`src/rtl/fb_pkg.sv`:
```
// Shared framebuffer constants, the arbiter state encoding and an address
// range helper used by the arbiter and its bus interface.
package fb_pkg;

    localparam int PIX_W     = 12;                    // 4:4:4 RGB
    localparam int FB_WIDTH  = 320;
    localparam int FB_HEIGHT = 240;
    localparam int FB_PIXELS = FB_WIDTH * FB_HEIGHT;  // 76800
    localparam int ADDR_W    = 17;

    typedef enum logic [1:0] {
        WAIT_FRAME,
        FLUSH,
        RUN
    } state_t;

    // True when the word address lies inside the visible frame.
    function automatic logic in_frame(input logic [ADDR_W-1:0] addr);
        return addr < ADDR_W'(FB_PIXELS);
    endfunction

endpackage

```
`src/rtl/vga_fb_arbiter_if.sv`:
```
// Host-writer and framebuffer-RAM bus of the arbiter.
//   slave  : arbiter side (takes host writes, drives the RAM port)
//   master : environment side (host writer + RAM)
interface vga_fb_arbiter_if;
    import fb_pkg::*;

    logic              i_wr_valid;
    logic [ADDR_W-1:0] i_wr_addr;
    logic [PIX_W-1:0]  i_wr_data;
    logic              o_wr_ready;
    logic [ADDR_W-1:0] o_mem_addr;
    logic              o_mem_we;
    logic [PIX_W-1:0]  o_mem_wdata;
    logic [PIX_W-1:0]  i_mem_rdata;

    modport slave (
        input  i_wr_valid, i_wr_addr, i_wr_data, i_mem_rdata,
        output o_wr_ready, o_mem_addr, o_mem_we, o_mem_wdata
    );

    modport master (
        output i_wr_valid, i_wr_addr, i_wr_data, i_mem_rdata,
        input  o_wr_ready, o_mem_addr, o_mem_we, o_mem_wdata
    );

endinterface

```
`src/rtl/pix_fifo.sv`:
```
// Prefetch pixel FIFO with registered read data.
//   clk, rst_n      : clock, async active-low reset
//   flush           : synchronous clear; wins over push and pop
//   push, push_data : write one entry (caller guarantees space)
//   pop             : read one entry; ignored when empty
//   level, empty    : current occupancy
//   out_data/valid  : popped entry, one cycle after pop; zero otherwise
module pix_fifo #(
    parameter int DEPTH = 16,
    parameter int W     = 12
) (
    input  logic                       clk,
    input  logic                       rst_n,
    input  logic                       flush,
    input  logic                       push,
    input  logic [W-1:0]               push_data,
    input  logic                       pop,
    output logic [$clog2(DEPTH):0]     level,
    output logic                       empty,
    output logic [W-1:0]               out_data,
    output logic                       out_valid
);
    localparam int AW = $clog2(DEPTH);
    localparam int LW = AW + 1;

    logic [W-1:0]  mem [DEPTH];
    logic [AW-1:0] wr_ptr, rd_ptr;
    logic          pop_ok;

    // No bypass: a pop only sees entries present at the start of the cycle.
    assign empty  = (level == '0);
    assign pop_ok = pop && !empty;

    always_ff @(posedge clk) begin
        if (push && !flush) mem[wr_ptr] <= push_data;
    end

    always_ff @(posedge clk or negedge rst_n) begin
        if (!rst_n) begin
            wr_ptr    <= '0;
            rd_ptr    <= '0;
            level     <= '0;
            out_data  <= '0;
            out_valid <= 1'b0;
        end else if (flush) begin
            wr_ptr    <= '0;
            rd_ptr    <= '0;
            level     <= '0;
            out_data  <= '0;
            out_valid <= 1'b0;
        end else begin
            if (push) wr_ptr <= wr_ptr + 1'b1;
            if (pop_ok) begin
                out_data  <= mem[rd_ptr];
                out_valid <= 1'b1;
                rd_ptr    <= rd_ptr + 1'b1;
            end else begin
                out_data  <= '0;
                out_valid <= 1'b0;
            end
            level <= level + LW'(push) - LW'(pop_ok);
        end
    end

endmodule

```
`src/rtl/vga_fb_arbiter.sv`:
```
// Framebuffer RAM arbiter: shares a single-port synchronous RAM between
// display prefetch (into pix_fifo) and a host pixel writer.
//   clk50MHz, i_rst_n : clock, async active-low reset
//   i_frame_start     : frame start pulse; flushes and restarts prefetch
//   i_pix_req         : pop strobe from the VGA driver
//   o_pix_data/valid  : popped pixel, 1 cycle after i_pix_req
//   o_underflow       : sticky, pop on empty FIFO; cleared by a frame start
//   bus               : host write handshake + RAM port
module vga_fb_arbiter
    import fb_pkg::*;
#(
    parameter int FIFO_DEPTH = 16,
    parameter int LOW_WATER  = 4
) (
    input  logic             clk50MHz,
    input  logic             i_rst_n,
    input  logic             i_frame_start,
    input  logic             i_pix_req,
    output logic [PIX_W-1:0] o_pix_data,
    output logic             o_pix_valid,
    output logic             o_underflow,
    vga_fb_arbiter_if.slave  bus
);
    localparam int LW = $clog2(FIFO_DEPTH) + 1;

    state_t            state, state_nxt;
    logic [ADDR_W-1:0] rd_addr;
    logic              inflight;
    logic [LW-1:0]     level, occ;
    logic              fifo_empty, flush, push, pop_req;
    logic              fetch_ok, urgent, issue, grant;

    always_ff @(posedge clk50MHz or negedge i_rst_n) begin
        if (!i_rst_n) state <= WAIT_FRAME;
        else          state <= state_nxt;
    end

    // The frame-start cycle and the FLUSH cycle both act as flush: no
    // fetch, no pops, and any read still in flight is dropped on return.
    always_comb begin
        state_nxt = state;
        flush     = 1'b0;
        occ       = '0;
        fetch_ok  = 1'b0;
        urgent    = 1'b0;
        issue     = 1'b0;
        grant     = 1'b0;
        case (state)
            FLUSH:   state_nxt = RUN;
            default: ;
        endcase
        if (i_frame_start) state_nxt = FLUSH;
        flush = i_frame_start || (state == FLUSH);

        // In-flight read already owns a FIFO slot, so it counts as occupancy.
        occ      = level + LW'(inflight);
        fetch_ok = in_frame(rd_addr) && (occ < LW'(FIFO_DEPTH));
        urgent   = (occ <= LW'(LOW_WATER));
        issue    = i_rst_n && (state == RUN) && !flush && fetch_ok
                   && (urgent || !bus.i_wr_valid);
        // Reset gating keeps the combinational outputs at 0 during reset.
        grant    = i_rst_n && bus.i_wr_valid && !issue;
    end

    always_comb begin
        bus.o_wr_ready  = grant;
        bus.o_mem_we    = grant && in_frame(bus.i_wr_addr);
        bus.o_mem_addr  = issue ? rd_addr : (grant ? bus.i_wr_addr : '0);
        bus.o_mem_wdata = grant ? bus.i_wr_data : '0;
    end

    assign push    = inflight && !flush;
    assign pop_req = i_pix_req && !flush;

    always_ff @(posedge clk50MHz or negedge i_rst_n) begin
        if (!i_rst_n) begin
            rd_addr     <= '0;
            inflight    <= 1'b0;
            o_underflow <= 1'b0;
        end else begin
            inflight <= issue;
            if (flush)      rd_addr <= '0;
            else if (issue) rd_addr <= rd_addr + 1'b1;
            if (flush)                      o_underflow <= 1'b0;
            else if (pop_req && fifo_empty) o_underflow <= 1'b1;
        end
    end

    pix_fifo #(
        .DEPTH (FIFO_DEPTH),
        .W     (PIX_W)
    ) u_fifo (
        .clk       (clk50MHz),
        .rst_n     (i_rst_n),
        .flush     (flush),
        .push      (push),
        .push_data (bus.i_mem_rdata),
        .pop       (pop_req),
        .level     (level),
        .empty     (fifo_empty),
        .out_data  (o_pix_data),
        .out_valid (o_pix_valid)
    );

endmodule
```
`src/flat_wrapper.sv`:
```
// flat-port wrapper written by rule: the top's interface ports become plain ports
module vga_fb_arbiter_flat import fb_pkg::*;
#(
    parameter int FIFO_DEPTH = 16,
    parameter int LOW_WATER  = 4
)
  (clk50MHz, i_rst_n, i_frame_start, i_pix_req, o_pix_data, o_pix_valid, o_underflow, bus_i_wr_valid, bus_i_wr_addr, bus_i_wr_data, bus_i_mem_rdata, bus_o_wr_ready, bus_o_mem_addr, bus_o_mem_we, bus_o_mem_wdata);
  vga_fb_arbiter_if bus_i ();
  input  logic clk50MHz;
  input  logic i_rst_n;
  input  logic i_frame_start;
  input  logic i_pix_req;
  output logic [PIX_W-1:0] o_pix_data;
  output logic o_pix_valid;
  output logic o_underflow;
  input wire logic [$bits(bus_i.i_wr_valid)-1:0] bus_i_wr_valid;
  input wire logic [$bits(bus_i.i_wr_addr)-1:0] bus_i_wr_addr;
  input wire logic [$bits(bus_i.i_wr_data)-1:0] bus_i_wr_data;
  input wire logic [$bits(bus_i.i_mem_rdata)-1:0] bus_i_mem_rdata;
  output wire logic [$bits(bus_i.o_wr_ready)-1:0] bus_o_wr_ready;
  output wire logic [$bits(bus_i.o_mem_addr)-1:0] bus_o_mem_addr;
  output wire logic [$bits(bus_i.o_mem_we)-1:0] bus_o_mem_we;
  output wire logic [$bits(bus_i.o_mem_wdata)-1:0] bus_o_mem_wdata;
  assign bus_i.i_wr_valid = bus_i_wr_valid;
  assign bus_i.i_wr_addr = bus_i_wr_addr;
  assign bus_i.i_wr_data = bus_i_wr_data;
  assign bus_i.i_mem_rdata = bus_i_mem_rdata;
  assign bus_o_wr_ready = bus_i.o_wr_ready;
  assign bus_o_mem_addr = bus_i.o_mem_addr;
  assign bus_o_mem_we = bus_i.o_mem_we;
  assign bus_o_mem_wdata = bus_i.o_mem_wdata;
  vga_fb_arbiter #(.FIFO_DEPTH(FIFO_DEPTH), .LOW_WATER(LOW_WATER)) u_core (.clk50MHz(clk50MHz), .i_rst_n(i_rst_n), .i_frame_start(i_frame_start), .i_pix_req(i_pix_req), .o_pix_data(o_pix_data), .o_pix_valid(o_pix_valid), .o_underflow(o_underflow), .bus(bus_i));
endmodule
```
`config.mk`:
```
export PLATFORM = ihp-sg13g2
export DESIGN_NAME = vga_fb_arbiter_flat
export DESIGN_NICKNAME = d
export VERILOG_FILES = /design/src/rtl/fb_pkg.sv /design/src/rtl/vga_fb_arbiter_if.sv /design/src/rtl/pix_fifo.sv /design/src/rtl/vga_fb_arbiter.sv /design/src/flat_wrapper.sv
export SDC_FILE = /design/constraint.sdc
export NUM_CORES = 1
export LEC_CHECK = 0
export BUFFER_PORTS_ARGS = -buffer_cell sg13g2_buf_2
export CAP_MARGIN = 0
export CORE_MARGIN = 20
export CORE_UTILIZATION = 25
export CTS_CLUSTER_DIAMETER = 80
export DETAILED_ROUTE_END_ITERATION = 6
export GPL_TIMING_DRIVEN = 1
export PLACE_DENSITY = 0.51
export SYNTH_ARGS = -nofsm -noshare
export SYNTH_HDL_FRONTEND = slang
export SYNTH_HIERARCHICAL = 1
export SYNTH_SLANG_ARGS = --single-unit
```
`constraint.sdc`:
```
create_clock -name clk50MHz -period 3 [get_ports clk50MHz]
set_clock_uncertainty 0.15 [all_clocks]
set_input_delay 0.3 -clock clk50MHz [delete_from_list [all_inputs] [get_ports clk50MHz]]
set_output_delay 0.3 -clock clk50MHz [all_outputs]
set_load 0.03 [all_outputs]
```
* Yosys cells after proc, flatten, opt, wreduce, memory -nomap -nowiden
Memories as Yosys holds them, arrays and structs flattened. Index checks and enable logic that the tools add are counted.
Cells by class: $add $sub $neg 6, magnitude comparators 4, eq/ne operators 2, mux-type cells 20, reductions and logical operators 25
Operators with widths (count):
- 17-bit 2-to-1 mux | 4
- 12-bit 2-to-1 mux | 3
- 17-bit < comparator (second input constant) | 2
- 17-bit by 1-bit adder with 17-bit output (second input constant) | 1
- 4-bit 2-to-1 mux | 4
- 1-bit logical AND | 13
- 5-bit by 1-bit adder with 5-bit output | 2
- 2-bit nonzero test | 5
- 4-bit by 1-bit adder with 4-bit output (second input constant) | 2
- 1-bit 2-to-1 mux | 6
- 5-bit by 3-bit less-or-equal comparator with 1-bit output (second input constant) | 1
- 5-bit logical NOT | 1
- 5-bit < comparator (second input constant) | 1
- 5-bit 2-to-1 mux | 1
- 5-bit by 1-bit subtractor with 5-bit output | 1
- 1-bit logical NOT | 4
- 2-bit 2-to-1 mux | 2
- 2-bit by 1-bit == test with 1-bit output (second input constant) | 1
- 2-bit == test (second input constant) | 1
- 1-bit logical OR | 2
Word-level totals: register bits 47, memory bits (writable) 192, input port bits 46, output and inout port bits 45, word-level logic and storage cells 67, memories 1
Memory list:
- u_core.u_fifo.mem | depth 16, width 12, read ports 1, clocked after memory_dff 0, write ports 1, line pix_fifo.sv:26 | logic [W-1:0] mem [DEPTH];

* Logic depth before layout (Yosys ltp)
Gate-level depths: netlist (run 1).
depth after elaboration 10, mapped depth 11, mapped depth without buffers 7

* Modules after synthesis
Netlist (run 1), hierarchy kept.
By module, submodules not included:
- pix_fifo | instances 1, cells an instance 661, area each 18535.9 µm², seq. area each 10679.6 µm²
- vga_fb_arbiter | instances 1, cells an instance 207, area each 2707.1 µm², seq. area each 1028.8 µm²

* Worst setup path before layout (run 1)
OpenSTA, ideal clock, no wires.
kind input to register, start point input port i_frame_start, end point memory u_core.u_fifo.mem[8][10], setup time 0.122 ns, arrival 1.491 ns, data required time 2.728 ns, setup slack 1.236 ns, stages on the path 8, buffers on the path 3, cells stage by stage a21oi_1 inv_1 buf_1 buf_4 nand2b_2 nor4_2 buf_8 mux2_1
Between the ends: word-level cells in the longest chain between the ends 6
RTL lines:
- start: declaration | line flat_wrapper.sv:11 | input logic i_frame_start;
- 1-bit logical OR * | line vga_fb_arbiter.sv:53 | flush = i_frame_start || (state == FLUSH);
- named net u_core.flush | line vga_fb_arbiter.sv:30 | logic fifo_empty, flush, push, pop_req;
- 1-bit logical NOT * | line pix_fifo.sv:35, vga_fb_arbiter.sv:72
- 1-bit logical AND | line vga_fb_arbiter.sv:72 | assign push = inflight && !flush;
- 1-bit logical AND * | line pix_fifo.sv:35 | if (push && !flush) mem[wr_ptr] <= push_data;
- 1-bit 2-to-1 mux * | line pix_fifo.sv:35
- 1-bit 2-to-1 mux (implied by the code) * | line pix_fifo.sv:35
- end: declaration | line pix_fifo.sv:26
Mark *: on every way through the listed nets, which the timed path passes. The rest lies on a longest branch.

* Worst setup path after layout (run 1)
start point input port i_frame_start, end point output port bus_o_mem_addr[10]
Between the ends: word-level cells in the longest chain between the ends 9
RTL lines:
- 1-bit logical OR * | line vga_fb_arbiter.sv:53
- 1-bit logical NOT * | line vga_fb_arbiter.sv:59 | issue = i_rst_n && (state == RUN) && !flush && fetch_ok
- 1-bit logical AND * (2 in a row) | line vga_fb_arbiter.sv:59
- 1-bit logical AND * | line vga_fb_arbiter.sv:60 | && (urgent || !bus.i_wr_valid);
- 1-bit logical NOT | line vga_fb_arbiter.sv:62 | grant = i_rst_n && bus.i_wr_valid && !issue;
- 1-bit logical AND | line vga_fb_arbiter.sv:62
- 17-bit 2-to-1 mux | line vga_fb_arbiter.sv:68 | bus.o_mem_addr = issue ? rd_addr : (grant ? bus.i_wr_addr : '0);
- 17-bit 2-to-1 mux * | line vga_fb_arbiter.sv:68
- end: declaration | line flat_wrapper.sv:21 | output wire logic [$bits(bus_i.o_mem_addr)-1:0] bus_o_mem_addr;
Every way passes the cells marked *; elsewhere a longest branch is shown, timed or not.

==> flow_summary.html, run 1 <==
<table>
<tr><th>Metric</th><th>Value</th></tr>
<tr><th colspan="2">Power</th></tr>
<tr><td>Cell internal power dissipation</td><td>6.41 mW</td></tr>
<tr><td>Combinational power share</td><td>2.7%</td></tr>
<tr><td>Pwr/cell area</td><td>302 nW/um^2</td></tr>
<tr><td>Sw Ratio</td><td>15.1%</td></tr>
<tr><td>Share of total power in the clock network</td><td>39.8%</td></tr>
<tr><td>Power dissipated by switching net loads</td><td>1.14 mW</td></tr>
<tr><td>Peak supply drop</td><td>4.49 mV</td></tr>
<tr><td>Proportion of power drawn by flip-flops and latches</td><td>57.5%</td></tr>
<tr><td>Total design power</td><td>7.56 mW</td></tr>
<tr><td>Reported leakage power</td><td>3810 nW</td></tr>
<tr><th colspan="2">Route</th></tr>
<tr><td>Number of DRC violations after detailed routing</td><td>0</td></tr>
<tr><td>Total routed wirelength</td><td>40.1 mm</td></tr>
<tr><td>Via density</td><td>5.89</td></tr>
<tr><td>Average detailed-routed wire length per instance</td><td>33.2 um</td></tr>
<tr><td>First-iteration detailed-routing DRC count</td><td>279</td></tr>
<tr><td>Total iterations of the first detailed-routing run</td><td>4</td></tr>
<tr><td>Remaining number of nets flagged by the antenna check after routing</td><td>0</td></tr>
<tr><td>Count of vias placed by the detailed router</td><td>7118</td></tr>
<tr><th colspan="2">Floorplan</th></tr>
<tr><td>Vertical die dimension</td><td>332 um</td></tr>
<tr><td>Placeable core region</td><td>83600 sq um</td></tr>
<tr><td>Die outline area</td><td>110000 sq um</td></tr>
<tr><td>TAP cells</td><td>0</td></tr>
<tr><td>Placement row count</td><td>76</td></tr>
<tr><td>Die outline width</td><td>332 um</td></tr>
<tr><td>Starting density of the core</td><td>25.4%</td></tr>
<tr><td>I/O pin cnt</td><td>91</td></tr>
<tr><th colspan="2">Timing</th></tr>
<tr><td>Worst Max-Slew Pin Slew</td><td>0.406 ns</td></tr>
<tr><td>Crit path time final</td><td>2.55 ns</td></tr>
<tr><td>Unrepaired setup endpoints after global routing</td><td>false</td></tr>
<tr><td>Highest achievable clock rate</td><td>393 MHz</td></tr>
<tr><td>Post-route worst hold slack</td><td>0.101 ns</td></tr>
<tr><td>Fraction of the cycle the final worst path needs</td><td>84.9%</td></tr>
<tr><td>Max-slew headroom at the worst pin</td><td>83.8%</td></tr>
<tr><td>Max-fanout violation count</td><td>0</td></tr>
<tr><td>Max Slew Vio Count</td><td>0</td></tr>
<tr><td>Final Hold Fails</td><td>0</td></tr>
<tr><td>Sum of negative setup slack</td><td>0 ns</td></tr>
<tr><td>Number of setup violations in the final report</td><td>0</td></tr>
<tr><th colspan="2">Placed design</th></tr>
<tr><td>Global placement routability congestion</td><td>0.549</td></tr>
<tr><td>Count of buffers inserted at the top-level ports</td><td>90</td></tr>
<tr><td>Instance count after placement with tap cells included</td><td>1162</td></tr>
<tr><td>Post-DP HPWL</td><td>30.3 mm</td></tr>
<tr><td>Placed Instance Area</td><td>23100 sq um</td></tr>
<tr><th colspan="2">Clock tree</th></tr>
<tr><td>Register clock-pin slew on the reported worst setup and hold paths</td><td>0.02 ns</td></tr>
<tr><td>CTS HTree Levels</td><td>3</td></tr>
<tr><td>Maximum clock path buffer count</td><td>3</td></tr>
<tr><td>Clock tree from TritonCTS</td><td>built</td></tr>
<tr><td>Num CTS Buffers</td><td>40</td></tr>
<tr><td>Post-CTS resize count</td><td>0</td></tr>
<tr><td>Clock network latency to the later pin of the worst-skew pair</td><td>0.26 ns</td></tr>
<tr><td>Clock root buffer master</td><td>sg13g2_buf_16</td></tr>
<tr><td>Clk sinks</td><td>239</td></tr>
<tr><th colspan="2">Global route</th></tr>
<tr><td>Wire length of the first global-routing pass</td><td>60.2 mm</td></tr>
<tr><td>Metal2 usage</td><td>10.4%</td></tr>
<tr><td>Global-route usage over all layers</td><td>4.74%</td></tr>
<tr><td>Via count of the first global-routing pass</td><td>7919</td></tr>
<tr><td>Global route total overflow</td><td>0</td></tr>
<tr><td>Metal4 capacity usage during global routing</td><td>0%</td></tr>
<tr><td>Grt Metal3 use</td><td>8.70%</td></tr>
<tr><td>Maximum number of pins on one net before global-route repair</td><td>9</td></tr>
<tr><td>Initial antenna violation count</td><td>0</td></tr>
<tr><td>Gr busiest metal</td><td>Metal2</td></tr>
<tr><th colspan="2">Worst setup path</th></tr>
<tr><td>Worst R2R Path Depth</td><td>8</td></tr>
<tr><td>Data required time at the worst endpoint</td><td>2.55 ns</td></tr>
<tr><td>Arrival @ worst endpoint</td><td>2.10 ns</td></tr>
<tr><td>Startpoint-to-endpoint class of the critical path</td><td>input pin to output port</td></tr>
<tr><td>Worst Setup End Kind</td><td>output port</td></tr>
<tr><td>Largest driver fanout on the critical path</td><td>8</td></tr>
<tr><td>R2r setup slk</td><td>0.79 ns</td></tr>
<tr><td>Kind of start point of the critical path</td><td>input pin</td></tr>
<tr><th colspan="2">Flow run</th></tr>
<tr><td>Maxcap violations</td><td>0</td></tr>
<tr><th colspan="2">Cells and area</th></tr>
<tr><td>Number of nets in the final layout</td><td>1251</td></tr>
<tr><td>Layout overhead on the synthesized area</td><td>17.9%</td></tr>
<tr><td>Count of inserted antenna diode cells</td><td>0</td></tr>
<tr><td>Fraction of final layout cells with drive strength greater than 1</td><td>13.1%</td></tr>
<tr><td>Final cell area excluding filler cells</td><td>25000 sq um</td></tr>
<tr><td>Post-Layout Cell Count</td><td>1209</td></tr>
<tr><th colspan="2">Logic synthesis</th></tr>
<tr><td>Yosys reg bits</td><td>239</td></tr>
<tr><td>Ys Warns</td><td>5</td></tr>
<tr><td>Avg Synthesized Cell Area</td><td>24.5 sq um</td></tr>
<tr><td>Post-synth design cell area</td><td>21200 sq um</td></tr>
<tr><td>Sequential cell area fraction in the yosys report</td><td>55.1%</td></tr>
<tr><td>Most area-hungry cell type in the Yosys netlist</td><td>sg13g2_dfrbpq_1</td></tr>
<tr><td>Cells after Synth</td><td>868</td></tr>
<tr><td>Count of different cell masters after synthesis</td><td>35</td></tr>
<tr><td>Share of the synthesized area in the top cell type</td><td>55.1%</td></tr>
<tr><td>Cell types with the largest area share after synthesis</td><td>sg13g2_dfrbpq_1 55%, sg13g2_mux2_1 17%, sg13g2_mux4_1 10%</td></tr>
<tr><th colspan="2">Status</th></tr>
<tr><td>Result of the run</td><td>completed</td></tr>
<tr><th colspan="2">Hold path</th></tr>
<tr><td>Min-delay worst type</td><td>input pin to flip-flop</td></tr>
<tr><td>Cell count of the worst hold path</td><td>3</td></tr>
</table>
==> layer usage <==
metal,routed length [um],part of all wire [%]
Metal5,0,0
Metal4,299,0.74
Metal3,20200,50
Metal2,19700,49
==> path summary, 6_finish.rpt <==
path	from	end
max	i_frame_start	bus_o_mem_addr[10]
min	i_pix_req	u_core/o_underflow
max reg2reg	u_core/state[1]	u_core/u_fifo/mem[13][4]
min reg2reg	u_core/o_underflow	u_core/o_underflow
max in group asynchronous	i_rst_n	u_core/u_fifo/rd_ptr[2]
min in group asynchronous	i_rst_n	u_core/rd_addr[7]
==> cell families (layout without fill, tap and decap cells) <==
family | count (synthesis) | after routing | share of synthesized area [%]
other | 1 | 192 | 0.0342
AO/OA/AOI/OAI | 57 | 57 | 2.67
XOR/XNOR | 9 | 9 | 0.615
multiplexers | 261 | 261 | 27.6
buffers and inverters | 100 | 250 | 5.26
flip-flops | 239 | 239 | 55.1
AND/OR/NAND/NOR | 201 | 201 | 8.65
==> sequential cells by signal, summed over array words and instances, names as in the netlist <==
signal                   flops
u_core/o_underflow           1
u_core/u_fifo/out_valid      1
u_core/u_fifo/level          5
u_core/rd_addr              17
u_core/u_fifo/mem          192
u_core/state                 2
u_core/inflight              1
u_core/u_fifo/wr_ptr         4
u_core/u_fifo/out_data      12
u_core/u_fifo/rd_ptr         4
==> layout make-up <==
cell class / count / area, sq um
clock buffer: 41 / 1860
clock inverter: 5 / 34.5
fill: 5359 / 58500
inverter: 16 / 87.1
multi-input combinational: 528 / 8410
sequential: 239 / 11700
tie: 192 / 1390
timing repair buffer: 188 / 1550
==> cells in the final DEF, fill, tap and decap left out, types with 2 or more instances in the layout <==
cell	instances
sg13g2_dfrbpq_1	239
sg13g2_mux2_1	204
sg13g2_tiehi	192
sg13g2_buf_2	96
sg13g2_buf_1	91
sg13g2_mux4_1	57
sg13g2_nand2_1	47
sg13g2_buf_16	41
sg13g2_and2_1	39
sg13g2_nor2_1	32
sg13g2_o21ai_1	32
sg13g2_inv_1	19
sg13g2_nand4_1	15
sg13g2_nand3_1	13
sg13g2_a21oi_1	12
sg13g2_nor2_2	10
sg13g2_a21o_1	9
sg13g2_nand2b_1	8
sg13g2_nor2b_1	6
sg13g2_xnor2_1	6
sg13g2_nor3_1	5
sg13g2_or2_1	4
sg13g2_nand3b_1	4
sg13g2_nand2b_2	4
sg13g2_nor4_1	3
sg13g2_and3_1	3
sg13g2_nor4_2	3
sg13g2_xor2_1	3
sg13g2_a221oi_1	2
sg13g2_or4_1	2
sg13g2_or3_1	2
==> power by group through the flow <==
stage	combinational [mW]	clock [mW]	sequential (mW)
after floorplan	0.125	0	4.38
after CTS	0.204	3.04	4.35
after global placement	0.202	0	4.38
after detailed placement	0.202	0	4.38
final	0.202	3.01	4.35
after global routing	0.228	3.16	4.35
==> critical path, stage by stage <==
cell and delay, ns:
sg13g2_dlygate4sd3_1 0.38, sg13g2_buf_2 0.09, sg13g2_inv_1 0.04, sg13g2_nand4_1 0.19, sg13g2_a221oi_1 0.34, sg13g2_buf_1 0.21, sg13g2_buf_1 0.17, sg13g2_buf_1 0.16
sg13g2_o21ai_1 0.09, sg13g2_buf_2 0.12
==> repair_timing <==
item,in CTS,in global routing
hold buffers,1,0
hold endpoints to repair,1,0
setup buffers,0,0
==> cells in the mapped netlist (all sizes together) <==
master,instances
a221oi,2
and2,39
or4,2
nand4,15
a21oi,13
xnor2,6
xor2,3
a22oi,1
nor2b,7
or2,4
nand2b,12
a21o,9
tiehi,1
nor2,42
buf,84
inv,16
o21ai,32
or3,2
nand3b,4
mux2,204
nor3,5
nand2,47
and3,3
nand3,13
mux4,57
dfrbpq,239
nor4,6
==> stage by stage <==
| step | utilization, % | worst slack, ns |
|---|---|---|
| 6_report | 30.0 | 0.454 |
| 5_1_grt | 30.0 | 0.217 |
| 4_1_cts | 30.0 | 0.421 |
| 3_5_place_dp | 27.7 | 0.646 |
| 3_3_place_gp | 27.7 | 0.682 |
| 2_1_floorplan | - | 1.24 |
Note: power is estimated with default switching activity, not from simulation.
==> inputs of run 2 (changes only) <==
Settings changed: ABC_AREA set to 1, PLACE_DENSITY 0.51 to 0.53.
Clock period 3 ns to 2.2 ns, I/O delays scaled along.
==> flow_summary.html, run 2 <==
<table>
<tr><th>Metric</th><th>Value</th></tr>
<tr><th colspan="2">Status</th></tr>
<tr><td>Result of the run</td><td>completed</td></tr>
<tr><th colspan="2">Clock tree</th></tr>
<tr><td>Num CTS Buffers</td><td>40 (unchanged)</td></tr>
<tr><td>Clk sinks</td><td>239 (unchanged)</td></tr>
<tr><td>CTS HTree Levels</td><td>3 (unchanged)</td></tr>
<tr><td>Clock root buffer master</td><td>sg13g2_buf_16</td></tr>
<tr><td>Maximum clock path buffer count</td><td>3 (unchanged)</td></tr>
<tr><td>Register clock-pin slew on the reported worst setup and hold paths</td><td>0.02 ns (about the same)</td></tr>
<tr><td>Clock tree from TritonCTS</td><td>built</td></tr>
<tr><td>Clock network latency to the later pin of the worst-skew pair</td><td>0.26 ns (about the same)</td></tr>
<tr><th colspan="2">Logic synthesis</th></tr>
<tr><td>Synth cell count leaders</td><td>290 x sg13g2_o21ai_1, 246 x sg13g2_nand2_1, 239 x sg13g2_dfrbpq_1</td></tr>
<tr><td>Flip-flop cell with the highest count after synthesis</td><td>sg13g2_dfrbpq_1</td></tr>
<tr><td>Share of the synthesized area in the top cell type</td><td>56.5% (+1.4 points)</td></tr>
<tr><td>Post-synth design cell area</td><td>20700 sq um (-2.4%)</td></tr>
<tr><td>Most area-hungry cell type in the Yosys netlist</td><td>sg13g2_dfrbpq_1</td></tr>
<tr><td>Sequential cell area fraction in the yosys report</td><td>56.5% (+1.4 points)</td></tr>
<tr><td>Cells after Synth</td><td>1310 (+51%)</td></tr>
<tr><td>Count of different cell masters after synthesis</td><td>31 (-11%)</td></tr>
<tr><td>Ys Warns</td><td>5 (unchanged)</td></tr>
<tr><td>Avg Synthesized Cell Area</td><td>15.8 sq um (-35%)</td></tr>
<tr><td>Cell types with the largest area share after synthesis</td><td>sg13g2_dfrbpq_1 56%, sg13g2_o21ai_1 13%, sg13g2_nand2_1 8.6%</td></tr>
<tr><td>Most numerous cell in the Yosys netlist</td><td>sg13g2_o21ai_1</td></tr>
<tr><td>Yosys reg bits</td><td>239 (unchanged)</td></tr>
<tr><th colspan="2">Global route</th></tr>
<tr><td>Wire length of the first global-routing pass</td><td>70.5 mm (+17%)</td></tr>
<tr><td>Global route total overflow</td><td>0 (unchanged)</td></tr>
<tr><td>Via count of the first global-routing pass</td><td>9990 (+26%)</td></tr>
<tr><td>Global-route usage over all layers</td><td>5.67% (+0.93 points)</td></tr>
<tr><td>Maximum number of pins on one net before global-route repair</td><td>9 (unchanged)</td></tr>
<tr><td>Initial antenna violation count</td><td>0 (unchanged)</td></tr>
<tr><th colspan="2">Floorplan</th></tr>
<tr><td>Placement row count</td><td>75 (-1.3%)</td></tr>
<tr><td>Die outline area</td><td>108000 sq um (-2.1%)</td></tr>
<tr><td>Die outline width</td><td>328 um (-1.1%)</td></tr>
<tr><td>Starting density of the core</td><td>25.4% (about the same)</td></tr>
<tr><td>I/O pin cnt</td><td>91 (unchanged)</td></tr>
<tr><td>Vertical die dimension</td><td>328 um (-1.1%)</td></tr>
<tr><td>TAP cells</td><td>0 (unchanged)</td></tr>
<tr><td>Placeable core region</td><td>81500 sq um (-2.5%)</td></tr>
<tr><th colspan="2">Cells and area</th></tr>
<tr><td>Count of inserted antenna diode cells</td><td>0 (unchanged)</td></tr>
<tr><td>Leading cell type in the layout, fill and taps excluded</td><td>sg13g2_o21ai_1</td></tr>
<tr><td>Most flop-heavy register</td><td>u_core/u_fifo/mem</td></tr>
<tr><td>Post-Layout Cell Count</td><td>1706 (+41%)</td></tr>
<tr><td>Layout overhead on the synthesized area</td><td>22.2%</td></tr>
<tr><td>Final cell area excluding filler cells</td><td>25300 sq um (+1.2%)</td></tr>
<tr><td>Number of nets in the final layout</td><td>1748 (+40%)</td></tr>
<tr><td>Fin util</td><td>31.1% (+1.1 points)</td></tr>
<tr><td>Registers with the most flip-flops</td><td>u_core/u_fifo/mem: 192 flops, u_core/rd_addr: 17 flops, u_core/u_fifo/out_data: 12 flops</td></tr>
<tr><td>Most frequent cells in the layout</td><td>290 x sg13g2_o21ai_1, 246 x sg13g2_nand2_1, 238 x sg13g2_dfrbpq_1, 192 x sg13g2_tiehi, 130 x sg13g2_buf_1</td></tr>
<tr><td>Largest register FFs</td><td>192 (unchanged)</td></tr>
<tr><td>Fraction of final layout cells with drive strength greater than 1</td><td>12.0% (-1.1 points)</td></tr>
<tr><th colspan="2">Worst setup path</th></tr>
<tr><td>Kind of start point of the critical path</td><td>input pin</td></tr>
<tr><td>Critical Path Most Common Cell</td><td>sg13g2_buf_2</td></tr>
<tr><td>WP buf/inv</td><td>6 (-1)</td></tr>
<tr><td>Start of the worst register-to-register path</td><td>u_core/state[1]</td></tr>
<tr><td>Worst R2R Path Depth</td><td>11 (+3)</td></tr>
<tr><td>Arrival @ worst endpoint</td><td>1.71 ns (-0.39 ns)</td></tr>
<tr><td>Data required time at the worst endpoint</td><td>1.83 ns (-0.72 ns)</td></tr>
<tr><td>Crit-path max cell delay</td><td>0.36 ns (-0.02 ns)</td></tr>
<tr><td>R2r setup slk</td><td>0.32 ns (-0.47 ns)</td></tr>
<tr><td>Worst path slowest cell</td><td>sg13g2_dlygate4sd3_1</td></tr>
<tr><td>CP Cell Sequence</td><td>dlygate4sd3_1, buf_2, inv_1, nand4_1, a21oi_2, nand2_2, buf_2, buf_1, nor2_2, a21o_1, buf_2</td></tr>
<tr><td>Capture instance of the worst register-to-register path</td><td>u_core/u_fifo/mem[12][10]</td></tr>
<tr><td>Cell type group with the largest total delay on the critical path</td><td>buffers and inverters</td></tr>
<tr><td>Largest driver fanout on the critical path</td><td>6 (-2)</td></tr>
<tr><td>Worst Setup End Kind</td><td>output port</td></tr>
<tr><td>Startpoint-to-endpoint class of the critical path</td><td>input pin to output port</td></tr>
<tr><th colspan="2">Route</th></tr>
<tr><td>Count of vias placed by the detailed router</td><td>9791 (+38%)</td></tr>
<tr><td>Remaining number of nets flagged by the antenna check after routing</td><td>0 (unchanged)</td></tr>
<tr><td>Number of DRC violations after detailed routing</td><td>0 (unchanged)</td></tr>
<tr><td>Total iterations of the first detailed-routing run</td><td>5 (+1)</td></tr>
<tr><td>Via density</td><td>5.74 (-2.5%)</td></tr>
<tr><td>First-iteration detailed-routing DRC count</td><td>426 (+53%)</td></tr>
<tr><td>Average detailed-routed wire length per instance</td><td>27.9 um (-16%)</td></tr>
<tr><td>Total routed wirelength</td><td>47.6 mm (+18%)</td></tr>
<tr><td>DRT Metal2 WL</td><td>23.3 mm (+18%)</td></tr>
<tr><td>Metal3 wire length</td><td>23.4 mm (+16%)</td></tr>
<tr><td>Routed length on Metal4</td><td>851 um (+180%)</td></tr>
<tr><th colspan="2">Timing</th></tr>
<tr><td>Max Slew Vio Count</td><td>0 (unchanged)</td></tr>
<tr><td>Max-slew headroom at the worst pin</td><td>88.0% (+4.2 points)</td></tr>
<tr><td>Number of setup violations in the final report</td><td>0 (unchanged)</td></tr>
<tr><td>Highest achievable clock rate</td><td>481 MHz</td></tr>
<tr><td>Crit path time final</td><td>2.08 ns</td></tr>
<tr><td>Sum of negative setup slack</td><td>0 ns (unchanged)</td></tr>
<tr><td>Fraction of the cycle the final worst path needs</td><td>94.4%</td></tr>
<tr><td>Worst Max-Slew Pin Slew</td><td>0.302 ns (-0.104 ns)</td></tr>
<tr><td>Max-fanout violation count</td><td>0 (unchanged)</td></tr>
<tr><td>Final Hold Fails</td><td>0 (unchanged)</td></tr>
<tr><td>Unrepaired setup endpoints after global routing</td><td>false</td></tr>
<tr><td>Post-route worst hold slack</td><td>0.0430 ns (-0.0578 ns)</td></tr>
<tr><th colspan="2">Hold path</th></tr>
<tr><td>Hold wc startpoint</td><td>bus_i_mem_rdata[7]</td></tr>
<tr><td>Terminating pin of the worst hold path</td><td>u_core/u_fifo/mem[6][7]</td></tr>
<tr><td>Cell count of the worst hold path</td><td>3 (unchanged)</td></tr>
<tr><td>Min-delay worst type</td><td>input pin to flip-flop</td></tr>
<tr><th colspan="2">Placed design</th></tr>
<tr><td>Post-DP HPWL</td><td>36.4 mm (+20%)</td></tr>
<tr><td>Placed Instance Area</td><td>23200 sq um (+0.48%)</td></tr>
<tr><td>Global placement routability congestion</td><td>0.541 (-1.5%)</td></tr>
<tr><td>Count of buffers inserted at the top-level ports</td><td>90 (unchanged)</td></tr>
<tr><td>Instance count after placement with tap cells included</td><td>1646 (+42%)</td></tr>
<tr><th colspan="2">Flow run</th></tr>
<tr><td>Maxcap violations</td><td>0 (unchanged)</td></tr>
<tr><th colspan="2">Power</th></tr>
<tr><td>Pwr/cell area</td><td>406 nW/um^2 (+34%)</td></tr>
<tr><td>Reported leakage power</td><td>3610 nW (-5.1%)</td></tr>
<tr><td>Peak supply drop</td><td>35.4 mV (+690%)</td></tr>
</table>
[run 2: cell count changes after synthesis, sizes merged, moves of 34 or more]
cell   before  now
a21oi      13   47
nor3        5   80
nand2      47  267
inv        16  104
mux4       57    0
and2       39    2
o21ai      32  290
mux2      204    0
[run 2: stage by stage]
step | setup slack, ns | power (mW)
after floorplan | 0.365 | 6.13
after global placement | 0.125 | 6.24
after detailed placement | 0.126 | 6.24
after CTS | 0.0350 | 10.3
after global routing | 0.00271 | 10.5
final | 0.122 | 10.3
[run 2: kinds of logic after synthesis]
| logic type | count (synthesis) | synth area share, % |
|---|---|---|
| simple gates | 529 | 21.2 |
| flops | 239 | 56.5 |
| buf+inv | 190 | 6.66 |
| xor+xnor | 2 | 0.140 |
| other cells | 1 | 0.0350 |
| compound gates | 349 | 15.5 |
[run 2: power breakdown]
| part | internal, mW | switching, mW | total, mW |
|---|---|---|---|
| logic | 0.0800 | 0.187 | 0.267 |
| clock network | 2.72 | 1.36 | 4.08 |
| registers | 5.92 | 0.00906 | 5.93 |
[run 2: layout make-up]
class	instances	area (sq um)
sequential	239	11700
clock inverter	5	34.5
tie	192	1390
clock buffer	41	1860
fill	5461	56200
timing repair buffer	245	2090
inverter	104	597
multi-input combinational	880	7640
[run 2: repair_timing]
item,in CTS,in global routing
resized for setup,0,8
endpoints found under the setup margin,0,74
hold buffers,2,0
setup buffers,0,12
hold endpoints to repair,3,0
[run 2: worst register-to-register path, delay by kind of cell (launching register included)]
kind	cells	stage delay [ns]
AND/OR/NAND/NOR	5	0.70
buffers and inverters	4	0.46
AO/OA/AOI/OAI	2	0.26
flip-flops	1	0.18
[run 2: worst max-delay path by stage]
| stage | start | end | cells past startpoint |
|---|---|---|---|
| after floorplan | u_core/state[1] | u_core/u_fifo/mem[6][10] | 13 |
| after global placement | i_frame_start | u_core/u_fifo/mem[6][5] | 11 |
| after detailed placement | i_frame_start | u_core/u_fifo/mem[2][6] | 12 |
| after CTS | i_frame_start | u_core/u_fifo/mem[2][6] | 13 |
| after global routing | i_frame_start | u_core/u_fifo/mem[4][3] | 12 |
| final | i_frame_start | bus_o_mem_addr[13] | 11 |
[run 2: routing by layer]
metal / GRT usage, % / share of wire, %
Metal2: 12.6 / 49
Metal3: 10.3 / 49
Metal4: 0 / 1.8
Metal5: 0 / 0
==> inputs of run 3 (changes only) <==
Settings changed: CORE_MARGIN 20 to not set, PLACE_DENSITY 0.53 to 0.51.
Clock period 2.2 ns to 2.43 ns, I/O delays scaled along.
==> flow_summary.html, run 3 (synthesis gave the netlist of run 2 again) <==
<table>
<tr><th>Metric</th><th>Value</th></tr>
<tr><th colspan="2">Cells and area</th></tr>
<tr><td>Fraction of final layout cells with drive strength greater than 1</td><td>11.0% (-1.1 points)</td></tr>
<tr><td>Layout overhead on the synthesized area</td><td>21.6%</td></tr>
<tr><td>Number of nets in the final layout</td><td>1739 (-0.51%)</td></tr>
<tr><td>Most frequent cells in the layout</td><td>290 x sg13g2_o21ai_1, 246 x sg13g2_nand2_1, 239 x sg13g2_dfrbpq_1, 192 x sg13g2_tiehi, 134 x sg13g2_buf_1</td></tr>
<tr><td>Count of inserted antenna diode cells</td><td>0 (unchanged)</td></tr>
<tr><td>Final cell area excluding filler cells</td><td>25200 sq um (-0.51%)</td></tr>
<tr><td>Leading cell type in the layout, fill and taps excluded</td><td>sg13g2_o21ai_1</td></tr>
<tr><td>Registers with the most flip-flops</td><td>u_core/u_fifo/mem: 192 flops, u_core/rd_addr: 17 flops, u_core/u_fifo/out_data: 12 flops</td></tr>
<tr><td>Most flop-heavy register</td><td>u_core/u_fifo/mem</td></tr>
<tr><td>Largest register FFs</td><td>192 (unchanged)</td></tr>
<tr><th colspan="2">Timing</th></tr>
<tr><td>Sum of negative setup slack</td><td>0 ns (unchanged)</td></tr>
<tr><td>Max-fanout violation count</td><td>0 (unchanged)</td></tr>
<tr><td>Crit path time final</td><td>2.25 ns</td></tr>
<tr><td>Final Hold Fails</td><td>0 (unchanged)</td></tr>
<tr><td>Max-slew headroom at the worst pin</td><td>85.9% (-2.1 points)</td></tr>
<tr><td>Number of setup violations in the final report</td><td>0 (unchanged)</td></tr>
<tr><td>Unrepaired setup endpoints after global routing</td><td>false</td></tr>
<tr><td>Worst Max-Slew Pin Slew</td><td>0.354 ns (+0.0525 ns)</td></tr>
<tr><td>Fraction of the cycle the final worst path needs</td><td>92.4%</td></tr>
<tr><td>Max Slew Vio Count</td><td>0 (unchanged)</td></tr>
<tr><td>Highest achievable clock rate</td><td>445 MHz</td></tr>
<tr><th colspan="2">Global route</th></tr>
<tr><td>Initial antenna violation count</td><td>1 (+1)</td></tr>
<tr><td>Maximum number of pins on one net before global-route repair</td><td>9 (unchanged)</td></tr>
<tr><td>Global route total overflow</td><td>0 (unchanged)</td></tr>
<tr><td>Global-route usage over all layers</td><td>5.82% (+0.15 points)</td></tr>
<tr><td>Wire length of the first global-routing pass</td><td>70.4 mm (-0.20%)</td></tr>
<tr><td>Via count of the first global-routing pass</td><td>9943 (-0.47%)</td></tr>
<tr><th colspan="2">Power</th></tr>
<tr><td>Reported leakage power</td><td>3630 nW (+0.37%)</td></tr>
<tr><td>Pwr/cell area</td><td>372 nW/um^2 (-8.2%)</td></tr>
<tr><td>Peak supply drop</td><td>13.4 mV (-62%)</td></tr>
<tr><th colspan="2">Clock tree</th></tr>
<tr><td>CTS HTree Levels</td><td>3 (unchanged)</td></tr>
<tr><td>Clk sinks</td><td>239 (unchanged)</td></tr>
<tr><td>Maximum clock path buffer count</td><td>3 (unchanged)</td></tr>
<tr><td>Clock network latency to the later pin of the worst-skew pair</td><td>0.26 ns (about the same)</td></tr>
<tr><td>Num CTS Buffers</td><td>40 (unchanged)</td></tr>
<tr><td>Register clock-pin slew on the reported worst setup and hold paths</td><td>0.02 ns (about the same)</td></tr>
<tr><td>Post-CTS resize count</td><td>0 (unchanged)</td></tr>
<tr><td>Clock tree from TritonCTS</td><td>built</td></tr>
<tr><td>Clock root buffer master</td><td>sg13g2_buf_16</td></tr>
<tr><th colspan="2">Route</th></tr>
<tr><td>Total routed wirelength</td><td>47.1 mm (-1.0%)</td></tr>
<tr><td>Via density</td><td>5.74 (about the same)</td></tr>
<tr><td>Number of DRC violations after detailed routing</td><td>0 (unchanged)</td></tr>
<tr><td>Remaining number of nets flagged by the antenna check after routing</td><td>0 (unchanged)</td></tr>
<tr><td>Count of vias placed by the detailed router</td><td>9733 (-0.59%)</td></tr>
<tr><td>Total iterations of the first detailed-routing run</td><td>4 (-1)</td></tr>
<tr><td>First-iteration detailed-routing DRC count</td><td>457 (+7.3%)</td></tr>
<tr><td>Average detailed-routed wire length per instance</td><td>27.7 um (-0.50%)</td></tr>
<tr><th colspan="2">Worst setup path</th></tr>
<tr><td>CP Cell Sequence</td><td>dlygate4sd3_1, buf_2, a21oi_1, inv_1, buf_1, nor2_1, nand2_1, nor2b_1, nand2_2, buf_1, o21ai_1</td></tr>
<tr><td>Startpoint-to-endpoint class of the critical path</td><td>input pin to flip-flop</td></tr>
<tr><td>Arrival @ worst endpoint</td><td>2.22 ns (+0.51 ns)</td></tr>
<tr><td>Crit-path max cell delay</td><td>0.36 ns (about the same)</td></tr>
<tr><td>Kind of start point of the critical path</td><td>input pin</td></tr>
<tr><td>Largest driver fanout on the critical path</td><td>8 (+2)</td></tr>
<tr><td>Worst R2R Path Depth</td><td>10 (-1)</td></tr>
<tr><td>Critical Path Most Common Cell</td><td>sg13g2_buf_1</td></tr>
<tr><td>Worst Setup End Kind</td><td>flip-flop</td></tr>
<tr><td>Data required time at the worst endpoint</td><td>2.40 ns (+0.57 ns)</td></tr>
<tr><td>Worst path slowest cell</td><td>sg13g2_dlygate4sd3_1</td></tr>
<tr><th colspan="2">Floorplan</th></tr>
<tr><td>TAP cells</td><td>0 (unchanged)</td></tr>
<tr><td>Die outline width</td><td>323 um (-1.5%)</td></tr>
<tr><td>I/O pin cnt</td><td>91 (unchanged)</td></tr>
<tr><td>Vertical die dimension</td><td>323 um (-1.5%)</td></tr>
<tr><td>Placement row count</td><td>75 (unchanged)</td></tr>
<tr><td>Starting density of the core</td><td>25.4% (unchanged)</td></tr>
<tr><td>Placeable core region</td><td>81500 sq um (unchanged)</td></tr>
<tr><td>Die outline area</td><td>104000 sq um (-3.0%)</td></tr>
<tr><th colspan="2">Status</th></tr>
<tr><td>Result of the run</td><td>completed</td></tr>
<tr><th colspan="2">Hold path</th></tr>
<tr><td>Cell count of the worst hold path</td><td>3 (unchanged)</td></tr>
<tr><td>Min-delay worst type</td><td>input pin to flip-flop</td></tr>
<tr><th colspan="2">Placed design</th></tr>
<tr><td>Count of buffers inserted at the top-level ports</td><td>90 (unchanged)</td></tr>
<tr><td>Placed Instance Area</td><td>23200 sq um (-0.14%)</td></tr>
<tr><td>Global placement routability congestion</td><td>0.457 (-16%)</td></tr>
<tr><td>Post-DP HPWL</td><td>36.3 mm (-0.25%)</td></tr>
<tr><th colspan="2">Flow run</th></tr>
<tr><td>Maxcap violations</td><td>0 (unchanged)</td></tr>
</table>
[run 3: per-stage QoR]
step           instances  util (%)  hold slack [ns]  setup WS, ns  power [mW]
6_report            1697      30.9           0.0451         0.185        9.38
3_5_place_dp        1646      28.5            0.130         0.256        5.65
2_1_floorplan       1501         -            0.115         0.577        5.55
5_1_grt             1697      30.9           0.0210       0.00962        9.59
4_1_cts             1694      30.9           0.0136         0.162        9.41
3_3_place_gp        1646      28.5            0.127         0.263        5.65
[run 3: per-layer routing]
layer   wire [um]  vias up  GRT usage [%]
Metal1          -     5118              -
Metal2      23600     4494           13.1
Metal3      22800      112           10.4
Metal4        554        9              0
Metal5        109        -              0
[run 3: timing repair]
action,CTS,global route
setup buffers,0,3
hold buffers,2,0
hold endpoints to repair,3,0
setup endpoints to repair,0,3
[run 3: final timing paths]
kind                                          start                        end  slack, ns
max                                   i_frame_start   u_core/u_fifo/mem[14][5]       0.18
min                             bus_i_mem_rdata[11]   u_core/u_fifo/mem[7][11]       0.05
max reg2reg                         u_core/state[1]   u_core/u_fifo/mem[14][5]       0.37
min reg2reg                u_core/u_fifo/mem[2][10]   u_core/u_fifo/mem[2][10]       0.13
max in group asynchronous                   i_rst_n  u_core/u_fifo/out_data[6]       1.18
min in group asynchronous                   i_rst_n         u_core/o_underflow       0.08
[run 3: final cells by class]
type	count	area, sq um
Fill cell	5438	56300
Sequential cell	239	11700
Timing Repair Buffer	236	1950
Clock buffer	43	1910
Multi-Input combinational cell	880	7630
Inverter	104	595
Tie cell	192	1390
Clock inverter	3	16.3
[run 3: power by group]
group | switching [mW] | total, mW | internal (mW)
clock network | 1.25 | 3.78 | 2.52
registers | 0.00796 | 5.37 | 5.36
logic | 0.169 | 0.241 | 0.0710
total | 1.43 | 9.38 | 7.95
[run 3: worst max-delay path, delay by kind of cell]
kind,cells,cell delay [ns]
AO/OA/AOI/OAI,2,0.23
buffers and inverters,5,0.95
AND/OR/NAND/NOR,4,0.81
